`config.mk`:
```
export PLATFORM = asap7
export DESIGN_NAME = cmp_rr_bank_flat
export DESIGN_NICKNAME = d
export VERILOG_FILES = /design/src/rtl/cmp_rr_bank_if.sv /design/src/rtl/cmp_rr_bank.sv /design/src/flat_wrapper.sv
export SDC_FILE = /design/constraint.sdc
export NUM_CORES = 1
export LEC_CHECK = 0
export BUFFER_PORTS_ARGS = -buffer_cell BUFx2_ASAP7_75t_R
export CAP_MARGIN = 15
export CORE_UTILIZATION = 25
export CORNER = BC
export CTS_CLUSTER_DIAMETER = 10
export DETAILED_ROUTE_END_ITERATION = 10
export GPL_ROUTABILITY_DRIVEN = 0
export SETUP_SLACK_MARGIN = 15.0
export SLEW_MARGIN = 10
export SYNTH_ARGS = -nofsm -noshare
export SYNTH_HDL_FRONTEND = slang
export SYNTH_SLANG_ARGS = --single-unit
```
`constraint.sdc`:
```
# times in ps, capacitances in fF
create_clock -name clk -period 730 [get_ports clk]
set_input_delay 109.5 -clock clk [delete_from_list [all_inputs] [get_ports clk]]
set_output_delay 109.5 -clock clk [all_outputs]
set_load 2 [all_outputs]
```
`src/rtl/cmp_rr_bank_if.sv`:
```
// cmp_rr_bank_if: issue-side and CDB-side signal bundle for cmp_rr_bank.
//   in_valid/in_ready  per-lane issue handshake
//   in_r1/in_r2        per-lane operands
//   in_op              per-lane funct3
//   in_tag             per-lane ROB tag
//   in_is_br           per-lane branch (1) / set-compare (0)
//   in_pred_taken      per-lane predicted direction
//   cdb_valid/ready    single CDB port handshake
//   cdb_tag/data       broadcast result
//   cdb_mispredict     branch mispredict flag
//   pending            count of full lane buffers
// slave = the compare bank, master = issue logic / CDB consumer.
interface cmp_rr_bank_if #(
    parameter int unsigned LANES = 8,
    parameter int unsigned XLEN  = 32,
    parameter int unsigned TAG_W = 4
);
    localparam int unsigned CNT_W = $clog2(LANES + 1);

    logic [LANES-1:0]             in_valid;
    logic [LANES-1:0]             in_ready;
    logic [LANES-1:0][XLEN-1:0]   in_r1;
    logic [LANES-1:0][XLEN-1:0]   in_r2;
    logic [LANES-1:0][2:0]        in_op;
    logic [LANES-1:0][TAG_W-1:0]  in_tag;
    logic [LANES-1:0]             in_is_br;
    logic [LANES-1:0]             in_pred_taken;
    logic                         cdb_valid;
    logic                         cdb_ready;
    logic [TAG_W-1:0]             cdb_tag;
    logic [XLEN-1:0]              cdb_data;
    logic                         cdb_mispredict;
    logic [CNT_W-1:0]             pending;

    modport master (
        output in_valid, in_r1, in_r2, in_op, in_tag, in_is_br, in_pred_taken, cdb_ready,
        input  in_ready, cdb_valid, cdb_tag, cdb_data, cdb_mispredict, pending
    );

    modport slave (
        input  in_valid, in_r1, in_r2, in_op, in_tag, in_is_br, in_pred_taken, cdb_ready,
        output in_ready, cdb_valid, cdb_tag, cdb_data, cdb_mispredict, pending
    );
endinterface

```
`src/rtl/cmp_rr_bank.sv`:
```
// cmp_rr_bank: per-lane RV32I branch-compare with one result buffer per lane,
// drained onto a single CDB port by a round-robin arbiter.
//   clk    rising-edge clock
//   rst    asynchronous active-low reset
//   flush  drop all buffered results and this cycle's issues
//   bus    cmp_rr_bank_if.slave (issue handshake, CDB handshake, pending)
module cmp_rr_bank #(
    parameter int unsigned LANES = 8,
    parameter int unsigned XLEN  = 32,
    parameter int unsigned TAG_W = 4
) (
    input  logic               clk,
    input  logic               rst,
    input  logic               flush,
    cmp_rr_bank_if.slave       bus
);
    localparam int unsigned PTR_W = (LANES > 1) ? $clog2(LANES) : 1;
    localparam int unsigned CNT_W = $clog2(LANES + 1);

    typedef struct packed {
        logic             valid;
        logic [TAG_W-1:0] tag;
        logic             res;
        logic             mis;
    } entry_t;

    entry_t            buf_q [LANES];
    logic [PTR_W-1:0]  rr_ptr_q;
    logic [CNT_W-1:0]  pending_q;
    logic              lock_q;
    logic [PTR_W-1:0]  lock_idx_q;

    logic [LANES-1:0]  buf_valid;
    logic [LANES-1:0]  cmp_res;
    logic [LANES-1:0]  cmp_mis;
    logic              grant_found;
    logic [PTR_W-1:0]  grant_idx;
    logic [PTR_W-1:0]  cand;
    logic [LANES-1:0]  grant_oh;
    logic [LANES-1:0]  drain;
    logic [LANES-1:0]  ready;
    logic [LANES-1:0]  accept;
    logic              xfer;
    logic [CNT_W-1:0]  acc_cnt;
    logic [CNT_W-1:0]  pending_nxt;

    // Returns {result, mispredict}; undefined funct3 yields 0/0.
    function automatic logic [1:0] eval_cmp(
        input logic [XLEN-1:0] a,
        input logic [XLEN-1:0] b,
        input logic [2:0]      op,
        input logic            is_br,
        input logic            pred
    );
        logic res;
        logic known;
        res   = 1'b0;
        known = 1'b1;
        case (op)
            3'b000:  res = (a == b);
            3'b001:  res = (a != b);
            3'b100:  res = ($signed(a) < $signed(b));
            3'b101:  res = !($signed(a) < $signed(b));
            3'b110:  res = (a < b);
            3'b111:  res = !(a < b);
            default: known = 1'b0;
        endcase
        return {res, is_br & known & (res != pred)};
    endfunction

    // Combinational compare on the issue inputs.
    always_comb begin
        cmp_res = '0;
        cmp_mis = '0;
        for (int i = 0; i < int'(LANES); i++) begin
            {cmp_res[i], cmp_mis[i]} = eval_cmp(bus.in_r1[i], bus.in_r2[i], bus.in_op[i],
                                                bus.in_is_br[i], bus.in_pred_taken[i]);
        end
    end

    always_comb begin
        buf_valid = '0;
        for (int i = 0; i < int'(LANES); i++) begin
            buf_valid[i] = buf_q[i].valid;
        end
    end

    // Round-robin pick from rr_ptr. A stalled presentation stays locked so a
    // lane filling in ahead of it cannot steal the port before the transfer.
    always_comb begin
        grant_found = 1'b0;
        grant_idx   = '0;
        cand        = '0;
        if (lock_q) begin
            grant_found = 1'b1;
            grant_idx   = lock_idx_q;
        end else begin
            for (int k = 0; k < int'(LANES); k++) begin
                cand = PTR_W'((32'(rr_ptr_q) + 32'(k)) % 32'(LANES));
                if (!grant_found && buf_valid[cand]) begin
                    grant_found = 1'b1;
                    grant_idx   = cand;
                end
            end
        end
    end

    // Handshake terms and pending bookkeeping.
    always_comb begin
        grant_oh = grant_found ? (LANES'(1) << grant_idx) : '0;
        xfer     = grant_found & bus.cdb_ready;
        drain    = grant_oh & {LANES{bus.cdb_ready}};
        ready    = ~buf_valid | drain;
        accept   = bus.in_valid & ready & ~{LANES{flush}};
        acc_cnt  = '0;
        for (int i = 0; i < int'(LANES); i++) begin
            acc_cnt = acc_cnt + CNT_W'(accept[i]);
        end
        pending_nxt = pending_q + acc_cnt - CNT_W'(xfer);
    end

    assign bus.in_ready       = ready;
    assign bus.cdb_valid      = grant_found;
    assign bus.cdb_tag        = grant_found ? buf_q[grant_idx].tag : '0;
    assign bus.cdb_data       = grant_found ? XLEN'(buf_q[grant_idx].res) : '0;
    assign bus.cdb_mispredict = grant_found & buf_q[grant_idx].mis;
    assign bus.pending        = pending_q;

    // Lane buffers: flush beats accept beats drain; accept covers drain+refill.
    always_ff @(posedge clk or negedge rst) begin
        if (!rst) begin
            for (int i = 0; i < int'(LANES); i++) begin
                buf_q[i] <= '0;
            end
        end else begin
            for (int i = 0; i < int'(LANES); i++) begin
                if (flush) begin
                    buf_q[i].valid <= 1'b0;
                end else if (accept[i]) begin
                    buf_q[i] <= '{valid: 1'b1, tag: bus.in_tag[i],
                                  res: cmp_res[i], mis: cmp_mis[i]};
                end else if (drain[i]) begin
                    buf_q[i].valid <= 1'b0;
                end
            end
        end
    end

    // Arbiter pointer, grant lock and pending counter.
    always_ff @(posedge clk or negedge rst) begin
        if (!rst) begin
            rr_ptr_q   <= '0;
            pending_q  <= '0;
            lock_q     <= 1'b0;
            lock_idx_q <= '0;
        end else begin
            if (flush) begin
                rr_ptr_q <= '0;
            end else if (xfer) begin
                rr_ptr_q <= (grant_idx == PTR_W'(LANES - 1)) ? '0 : grant_idx + PTR_W'(1);
            end
            pending_q  <= flush ? '0 : pending_nxt;
            lock_q     <= grant_found & ~bus.cdb_ready & ~flush;
            lock_idx_q <= grant_idx;
        end
    end
endmodule

```
`src/flat_wrapper.sv`:
```
// flat-port wrapper written by rule: the top's interface ports become plain ports
module cmp_rr_bank_flat 
#(
    parameter int unsigned LANES = 8,
    parameter int unsigned XLEN  = 32,
    parameter int unsigned TAG_W = 4
)
  (clk, rst, flush, bus_in_valid, bus_in_r1, bus_in_r2, bus_in_op, bus_in_tag, bus_in_is_br, bus_in_pred_taken, bus_cdb_ready, bus_in_ready, bus_cdb_valid, bus_cdb_tag, bus_cdb_data, bus_cdb_mispredict, bus_pending);
  cmp_rr_bank_if #(.LANES(LANES), .XLEN(XLEN), .TAG_W(TAG_W)) bus_i ();
  input  logic clk;
  input  logic rst;
  input  logic flush;
  input wire logic [$bits(bus_i.in_valid)-1:0] bus_in_valid;
  input wire logic [$bits(bus_i.in_r1)-1:0] bus_in_r1;
  input wire logic [$bits(bus_i.in_r2)-1:0] bus_in_r2;
  input wire logic [$bits(bus_i.in_op)-1:0] bus_in_op;
  input wire logic [$bits(bus_i.in_tag)-1:0] bus_in_tag;
  input wire logic [$bits(bus_i.in_is_br)-1:0] bus_in_is_br;
  input wire logic [$bits(bus_i.in_pred_taken)-1:0] bus_in_pred_taken;
  input wire logic [$bits(bus_i.cdb_ready)-1:0] bus_cdb_ready;
  output wire logic [$bits(bus_i.in_ready)-1:0] bus_in_ready;
  output wire logic [$bits(bus_i.cdb_valid)-1:0] bus_cdb_valid;
  output wire logic [$bits(bus_i.cdb_tag)-1:0] bus_cdb_tag;
  output wire logic [$bits(bus_i.cdb_data)-1:0] bus_cdb_data;
  output wire logic [$bits(bus_i.cdb_mispredict)-1:0] bus_cdb_mispredict;
  output wire logic [$bits(bus_i.pending)-1:0] bus_pending;
  assign bus_i.in_valid = bus_in_valid;
  assign bus_i.in_r1 = bus_in_r1;
  assign bus_i.in_r2 = bus_in_r2;
  assign bus_i.in_op = bus_in_op;
  assign bus_i.in_tag = bus_in_tag;
  assign bus_i.in_is_br = bus_in_is_br;
  assign bus_i.in_pred_taken = bus_in_pred_taken;
  assign bus_i.cdb_ready = bus_cdb_ready;
  assign bus_in_ready = bus_i.in_ready;
  assign bus_cdb_valid = bus_i.cdb_valid;
  assign bus_cdb_tag = bus_i.cdb_tag;
  assign bus_cdb_data = bus_i.cdb_data;
  assign bus_cdb_mispredict = bus_i.cdb_mispredict;
  assign bus_pending = bus_i.pending;
  cmp_rr_bank #(.LANES(LANES), .XLEN(XLEN), .TAG_W(TAG_W)) u_core (.clk(clk), .rst(rst), .flush(flush), .bus(bus_i));
endmodule
```
==> results of run 1 <==
==> routing by layer <==
| metal | up-vias | track usage [%] | wire length [um] |
|---|---|---|---|
| M1 | 6923 | - | - |
| M2 | 9090 | 16.5 | 2100 |
| M4 | 462 | 4.58 | 773 |
| M3 | 1239 | 16.3 | 2770 |
| M6 | 0 | 0 | 0 |
| M5 | 2 | 5.19 | 641 |
| M7 | - | 0 | 0 |
==> state kept, by name, indices dropped and copies added, names as in the netlist <==
register	flops
u_core.lock_idx_q	3
u_core.bus.pending	4
u_core.buf_q	56
u_core.rr_ptr_q	3
u_core.lock_q	1
==> synthesized netlist by cell type (7+ instances only) <==
cell                       n  area, sq um
XNOR2x2_ASAP7_75t_R      141         22.6
AO31x2_ASAP7_75t_R        19         4.43
AND2x2_ASAP7_75t_R       102         8.92
AO211x2_ASAP7_75t_R       12         2.80
MAJx2_ASAP7_75t_R         54         7.09
XOR2x2_ASAP7_75t_R        21         3.37
OA21x2_ASAP7_75t_R        66         6.74
OR3x1_ASAP7_75t_R         36         3.15
AO221x1_ASAP7_75t_R       34         4.96
AOI22x1_ASAP7_75t_R       37         5.39
OA222x2_ASAP7_75t_R       10         1.75
INVx1_ASAP7_75t_R        376         16.4
AO21x1_ASAP7_75t_R        62         5.42
BUFx2_ASAP7_75t_R         48         3.50
NOR2x1_ASAP7_75t_R        39         3.41
DFFASRHQNx1_ASAP7_75t_R   67         25.4
AOI211x1_ASAP7_75t_R       9         1.57
AOI21x1_ASAP7_75t_R       27         3.15
OAI21x1_ASAP7_75t_R       17         1.98
NAND2x1_ASAP7_75t_R       76         6.65
OA211x2_ASAP7_75t_R      114         13.3
OR2x2_ASAP7_75t_R         29         2.54
OAI22x1_ASAP7_75t_R        9         1.31
AO22x1_ASAP7_75t_R        68         8.92
AND4x1_ASAP7_75t_R        28         2.86
AND5x1_ASAP7_75t_R        17         1.98
OA22x2_ASAP7_75t_R         7         1.02
AND3x1_ASAP7_75t_R        33         2.89
OR4x1_ASAP7_75t_R         11         1.12
OA31x2_ASAP7_75t_R        11         2.41
==> final timing paths <==
kind                       slack, ps                         endpoint                           start  cells after the start
setup / recovery                  46  u_core.bus.pending[3]$_DFF_PN0_  u_core.rr_ptr_q[0]$_DFFE_PN0P_                     24
hold / removal                    40      u_core.buf_q[8]$_DFFE_PN0P_     u_core.buf_q[8]$_DFFE_PN0P_                      1
setup reg to reg                  46  u_core.bus.pending[3]$_DFF_PN0_  u_core.rr_ptr_q[0]$_DFFE_PN0P_                     24
hold reg to reg                   40      u_core.buf_q[8]$_DFFE_PN0P_     u_core.buf_q[8]$_DFFE_PN0P_                      1
max in group asynchronous        567      u_core.buf_q[8]$_DFFE_PN0P_                             rst                      2
min in group asynchronous         87     u_core.buf_q[46]$_DFFE_PN0P_                             rst                      1
==> placed cells by master (no fill, tap or decap), drive strengths merged, types with 33 or more instances in the layout <==
master	instances
OA21	66
NOR2	40
TIEHI	67
DFFASRHQN	67
AO221	35
AO22	70
AO21	63
INV	381
AOI22	37
XNOR2	141
AND2	104
AND3	33
OR3	36
MAJ	54
NAND2	76
BUF	644
OA211	114
==> kinds of logic (layout without fill, tap and decap cells) <==
group                    Yosys count  after routing  synth area share [%]
AO/OA/AOI/OAI                    519            519                  36.6
XOR/XNOR                         162            162                  14.0
adder cells (fa/ha/maj)           60             60                  4.49
buffers and inverters            439           1025                  11.6
flip-flops                        67             67                  13.7
other                              2             98                0.0473
AND/OR/NAND/NOR                  387            387                  19.4
==> power groups by stage <==
stage	clock network, mW	logic [mW]	registers (mW)
floorplan	0	1.03	0.226
CTS	0.144	1.28	0.238
detailed placement	0	1.28	0.241
finish	0.142	1.29	0.233
global route	0.148	1.34	0.236
global placement	0	1.27	0.241
==> metrics by stage <==
stage	util [%]	hold WS, ps
after floorplan	-	38.1
final	32.8	40.4
after CTS	32.8	40.6
after detailed placement	32.4	40.3
after global placement	32.4	39.7
after global routing	32.8	41.7
==> area by class of cell <==
cell class / instances / area (sq um) / share of cell area, %
Tie cell: 98 / 4.29 / 1.78
Inverter: 381 / 16.8 / 6.99
Clock buffer: 15 / 2.60 / 1.08
Multi-Input combinational cell: 1128 / 138 / 57.3
Sequential cell: 67 / 25.4 / 10.5
Tap cell: 251 / 7.32 / 3.04
Timing Repair Buffer: 629 / 46.4 / 19.3
==> impl_metrics.env, run 1 <==
export IMPL_dpl_cell_count=2550
export IMPL_worst_setup_hold_path_clk_slew_ps=11
export IMPL_power_switching_share_pct=44.1
export IMPL_critPathArrivalTime_ps=711
export IMPL_grt_ovfl_total=0
export IMPL_dp_hpwl_um=5760
export IMPL_fin_area_sq_um=241
export IMPL_min_period_over_period_pct=93.6
export IMPL_cts_root_buf="BUFx8_ASAP7_75t_R"
export IMPL_crit_path_max_incr_delay_ps=56
export IMPL_yosys_cell_types_count=53
export IMPL_area_growth_pct=30.2
export IMPL_first_iter_violations=260
export IMPL_num_antenna_cells=0
export IMPL_fin_skew_ps=2.53
export IMPL_cp_required_ps=757
export IMPL_first_global_vias=17600
export IMPL_clockBufferDepth=2
export IMPL_io_pin_count=646
export IMPL_insertion_delay_ps=42
export IMPL_num_fill_cells=3647
export IMPL_die_height_um=29.2
export IMPL_floorplan_die_width_um=29.2
export IMPL_cts_tree="done"
export IMPL_ys_seq_area_share_pct=13.7
export IMPL_post_cts_hold_buffer_count=0
export IMPL_count_of_input_and_output_buffers=614
export IMPL_rsz0062_at_grt="false"
export IMPL_result_of_the_run="finished, final reports clean"
export IMPL_placement_cell_area_sq_um=238
export IMPL_post_cts_repair_resize_count=0
export IMPL_internal_power_uw=930
export IMPL_final_critical_path_setup_slack_ps=46.4
export IMPL_path_common_cell="FAx1_ASAP7_75t_R"
export IMPL_fmaxAchievable_mhz=1460
export IMPL_inserted_clock_buffers=9
export IMPL_cts_htree_levels=3
export IMPL_routed_wire_length_per_instance_um=2.45
export IMPL_cts_post_setup_buffers_inserted=0
export IMPL_total_power_mw=1.66
export IMPL_number_of_drc_violations_after_detailed_routing=0
export IMPL_slew_viol_final=0
export IMPL_hold_class="flop to flop"
export IMPL_async_flop_share_pct=100
export IMPL_tightestPinTransition_ps=125
export IMPL_num_nets_final=2916
export IMPL_syn_area_per_cell_sq_um=0.113
export IMPL_via_per_inst=6.90
export IMPL_max_cap_violations=0
export IMPL_timing_critical_path_to_type="flop"
export IMPL_timing_final_setup_violations=0
export IMPL_slew_headroom_pct=61.0
export IMPL_core_area_sq_um=733
export IMPL_worst_setup_path_start_kind="flop"
export IMPL_grt_start_max_net_pins=68
export IMPL_worst_path_dominant_cell_family="simple AND/OR/NAND/NOR gates"
export IMPL_p_seq_share_pct=14.0
export IMPL_via_count_of_the_routed_design=17700
export IMPL_layout_cells_non_filler=2569
export IMPL_worst_path_max_delay_cell="OA211x2_ASAP7_75t_R"
export IMPL_rows=100
export IMPL_syn_area_sq_um=185
export IMPL_global_route_usage_total_pct=8.61
export IMPL_synth_main_ff_cell="DFFASRHQNx1_ASAP7_75t_R"
export IMPL_final_hold_viol_count=0
export IMPL_switchingPower_uw=732
export IMPL_static_leakage_nw=142
export IMPL_grt_pass1_wl_um=9330
export IMPL_drt_pass1_iter_count=4
export IMPL_power_frac_clock_pct=8.6
export IMPL_cts_num_sinks=67
export IMPL_cp_num_buf_inv=5
export IMPL_critPathKind="flop to flop"
export IMPL_drt_antenna_violating_nets=0
export IMPL_timing_setup_tns_ps=0
export IMPL_place_ws_ps=28.5
export IMPL_critical_path_max_fanout=18
export IMPL_minimum_clock_period_ps=684
export IMPL_final_layout_size_suffix_gt1_share_pct=53.8
export IMPL_cp_cell_sequence="INVx1 -> OA211x2 -> OR3x1 -> AO221x2 -> OR4x2 -> NOR2x2 -> INVx5 -> AND2x4 -> AND2x2 -> AO31x2 -> AND3x1 -> INVx2 -> FAx1 -> INVx1 -> FAx1 -> FAx1 -> OR2x2 -> FAx1 -> INVx1 -> FAx1 -> XOR2x2 -> AND2x2 -> OAI21x1 -> NAND2x1"
export IMPL_routed_wirelength_um=6280
export IMPL_syn_instance_count=1636
export IMPL_fp_dieArea_sq_um=853
export IMPL_ys_ff_latch=67
export IMPL_power_share_of_the_combinational_group_pct=77.4
export IMPL_cellPowerDensity_nw_per_um2=6900
export IMPL_ir_drop_v=0.00398
export IMPL_synth_warnings=1
export IMPL_initial_utilization_pct=25.2
(Power assumes the default switching activity.)
==> inputs of run 2 (changes only) <==
ABC_AREA = 1   (was unset)
CTS_BUF_LIST = BUFx8_ASAP7_75t_R   (was unset)
==> run 2 against run 1 <==
Global-route usage shrank 0.37 points; non-clock buffer count shrank 7; core utilization barely moved; total power fell by 10%; register-to-register slack improved by 13 ps; largest cell class unchanged.
==> impl_metrics.env, run 2 <==
export IMPL_result_of_the_run="finished, final reports clean"
export IMPL_rrSetupSlack_ps=59
export IMPL_inserted_clock_buffers=9
export IMPL_core_area_sq_um=720
export IMPL_first_iter_violations=229
export IMPL_synth_main_ff_cell="DFFASRHQNx1_ASAP7_75t_R"
export IMPL_largest_reg_flops=56
export IMPL_launch_instance_of_the_worst_min_delay_path="u_core.buf_q[14]$_DFFE_PN0P_"
export IMPL_rows=99
export IMPL_dr_wl_m4_um=838
export IMPL_layout_cells_non_filler=2731
export IMPL_fin_skew_ps=2.19
export IMPL_final_hold_viol_count=0
export IMPL_cp_required_ps=757
export IMPL_synth_top_cell_area_share_pct=13.9
export IMPL_floorplan_die_width_um=29.0
export IMPL_timing_critical_path_to_type="flop"
export IMPL_drt_pass1_iter_count=4
export IMPL_cts_tree="done"
export IMPL_path_common_cell="FAx1_ASAP7_75t_R"
export IMPL_static_leakage_nw=137
export IMPL_ys_seq_area_share_pct=13.9
export IMPL_timing_setup_tns_ps=0
export IMPL_cellPowerDensity_nw_per_um2=6320
export IMPL_num_fill_cells=3702
export IMPL_ys_ff_latch=67
export IMPL_rsz0062_at_grt="false"
export IMPL_max_cap_violations=0
export IMPL_cts_htree_levels=3
export IMPL_grt_ovfl_total=0
export IMPL_layout_cells_most_common="BUFx2_ASAP7_75t_R"
export IMPL_global_route_usage_total_pct=8.23
export IMPL_count_of_input_and_output_buffers=614
export IMPL_fmaxAchievable_mhz=1490
export IMPL_via_per_inst=6.25
export IMPL_yosys_cell_types_count=47
export IMPL_critical_path_max_fanout=13
export IMPL_via_count_of_the_routed_design=17100
export IMPL_min_delay_worst_endpoint="u_core.buf_q[14]$_DFFE_PN0P_"
export IMPL_syn_instance_count=1804
export IMPL_io_pin_count=646
export IMPL_fin_area_sq_um=237
export IMPL_grt_start_max_net_pins=36
export IMPL_cts_root_buf="BUFx8_ASAP7_75t_R"
export IMPL_worst_path_max_delay_cell="DFFASRHQNx1_ASAP7_75t_R"
export IMPL_post_cts_repair_resize_count=0
export IMPL_cts_post_setup_buffers_inserted=0
export IMPL_die_height_um=29.0
export IMPL_critPathArrivalTime_ps=698
export IMPL_total_power_mw=1.50
export IMPL_min_period_over_period_pct=91.9
export IMPL_minimum_clock_period_ps=671
export IMPL_final_cell_mix="BUFx2_ASAP7_75t_R (614), INVx1_ASAP7_75t_R (450), NOR2x1_ASAP7_75t_R (199), NAND2x1_ASAP7_75t_R (142), AO21x1_ASAP7_75t_R (131)"
export IMPL_area_growth_pct=29.9
export IMPL_tightestPinTransition_ps=127
export IMPL_dp_hpwl_um=5500
export IMPL_rr_startpoint="u_core.rr_ptr_q[0]$_DFFE_PN0P_"
export IMPL_insertion_delay_ps=41
export IMPL_dpl_cell_count=2715
export IMPL_slew_headroom_pct=60.2
export IMPL_fp_dieArea_sq_um=841
export IMPL_yosys_cell_count_top_type="INVx1_ASAP7_75t_R"
export IMPL_r2r_worst_path_cells=25
export IMPL_wl_m2_um=2040
export IMPL_num_antenna_cells=0
export IMPL_placement_cell_area_sq_um=234
export IMPL_timing_critical_path_from="u_core.rr_ptr_q[0]$_DFFE_PN0P_"
export IMPL_async_flop_share_pct=100
export IMPL_initial_utilization_pct=25.3
export IMPL_critPathKind="flop to flop"
export IMPL_routed_wirelength_um=5900
export IMPL_synth_largest_area_cell="DFFASRHQNx1_ASAP7_75t_R"
export IMPL_cts_num_sinks=67
export IMPL_final_layout_size_suffix_gt1_share_pct=41.2
export IMPL_post_cts_hold_buffer_count=0
export IMPL_hold_ws_ps=44.1
export IMPL_routed_wire_length_per_instance_um=2.16
export IMPL_drt_antenna_violating_nets=0
export IMPL_clockBufferDepth=2
export IMPL_syn_area_sq_um=182
export IMPL_timing_final_setup_violations=0
export IMPL_syn_area_per_cell_sq_um=0.101
export IMPL_critical_path_reg2reg_endpoint="u_core.bus.pending[2]$_DFF_PN0_"
export IMPL_number_of_drc_violations_after_detailed_routing=0
export IMPL_worst_setup_hold_path_clk_slew_ps=12
export IMPL_synth_top_cells_by_count="INVx1_ASAP7_75t_R (449), NOR2x1_ASAP7_75t_R (199), NAND2x1_ASAP7_75t_R (142), AO21x1_ASAP7_75t_R (131), AND2x2_ASAP7_75t_R (88)"
export IMPL_slew_viol_final=0
export IMPL_worst_setup_path_start_kind="flop"
export IMPL_hold_class="flop to flop"
export IMPL_grt_pass1_wl_um=8670
export IMPL_ir_drop_v=0.00422
export IMPL_synth_warnings=1
export IMPL_wl_m3_um=2360
export IMPL_hold_path_depth=1
export IMPL_largest_register="u_core.buf_q"
export IMPL_crit_path_max_incr_delay_ps=56
export IMPL_num_nets_final=3080
export IMPL_yosys_top_cells_area="DFFASRHQNx1_ASAP7_75t_R (14%), INVx1_ASAP7_75t_R (11%), NOR2x1_ASAP7_75t_R (9.6%), XNOR2x2_ASAP7_75t_R (6.9%), NAND2x1_ASAP7_75t_R (6.8%)"
export IMPL_first_global_vias=16700
run 2: cell types whose count changed in the layout (fill, tap and decap cells not counted), sizes merged, moves of 49 or more:
| cell | before | now |
|---|---|---|
| AO22 | 70 | 13 |
| XNOR2 | 141 | 78 |
| OAI21 | 17 | 66 |
| AO21 | 63 | 131 |
| NAND2 | 76 | 144 |
| NOR2 | 40 | 205 |
| INV | 381 | 458 |
| OA211 | 114 | 52 |
run 2: worst max-delay path: cells and delay by family, from the launching register on:
kind            cells  cell delay, ps
compound gates      3              59
xor+xnor            1              38
fa+ha+maj           5             185
buf+inv             5              86
flops               1              56
simple gates       11             225
run 2: worst max path at each step:
stage                                                  to  slack (ps)  cells past startpoint
after CTS                 u_core.bus.pending[2]$_DFF_PN0_          58                     25
after global routing      u_core.bus.pending[2]$_DFF_PN0_          30                     25
after detailed placement  u_core.bus.pending[2]$_DFF_PN0_          61                     25
after global placement    u_core.bus.pending[2]$_DFF_PN0_          64                     25
final                     u_core.bus.pending[2]$_DFF_PN0_          59                     25
after floorplan           u_core.bus.pending[2]$_DFF_PN0_         104                     28
run 2: kinds of logic after synthesis:
family / synth area share (%)
DFF: 13.9
xor gates and xnor gates: 8.99
other: 0.0480
buffers and inverters: 13.5
AOI/OAI and AO/OA: 28.5
adders and majority gates: 3.34
and+or+nand+nor: 31.7
run 2: layout make-up:
type / instances / area [sq um] / area share [%]
Clock buffer: 11 / 1.92 / 0.813
Clock inverter: 5 / 0.335 / 0.142
Inverter: 453 / 19.9 / 8.41
Multi-Input combinational cell: 1227 / 132 / 55.8
Sequential cell: 67 / 25.4 / 10.7
Tap cell: 248 / 7.23 / 3.06
Tie cell: 98 / 4.29 / 1.81
Timing Repair Buffer: 622 / 45.5 / 19.2
run 2: power by group:
part | leakage [nW] | internal [mW] | total, mW | switching (mW)
sequential | 7.56 | 0.183 | 0.230 | 0.0465
clock | 1.89 | 0.0707 | 0.125 | 0.0546
combinational | 127 | 0.492 | 1.14 | 0.649
total | 137 | 0.746 | 1.50 | 0.750
run 2: per-stage QoR:
step | setup slack [ps] | utilization (%)
6_report | 59.0 | 32.9
5_1_grt | 30.0 | 32.9
4_1_cts | 57.7 | 32.9
3_5_place_dp | 60.7 | 32.5
3_3_place_gp | 63.5 | 32.5
2_1_floorplan | 104 | -
run 2: routing by layer:
| metal | up-vias | part of all wire (%) | global-route usage [%] |
|---|---|---|---|
| M3 | 1109 | 40 | 14.4 |
| M6 | 0 | 0 | 0 |
| M7 | - | 0 | 0 |
| M1 | 7052 | - | - |
| M2 | 8449 | 35 | 16.7 |
| M4 | 452 | 14 | 4.96 |
| M5 | 2 | 11 | 5.02 |
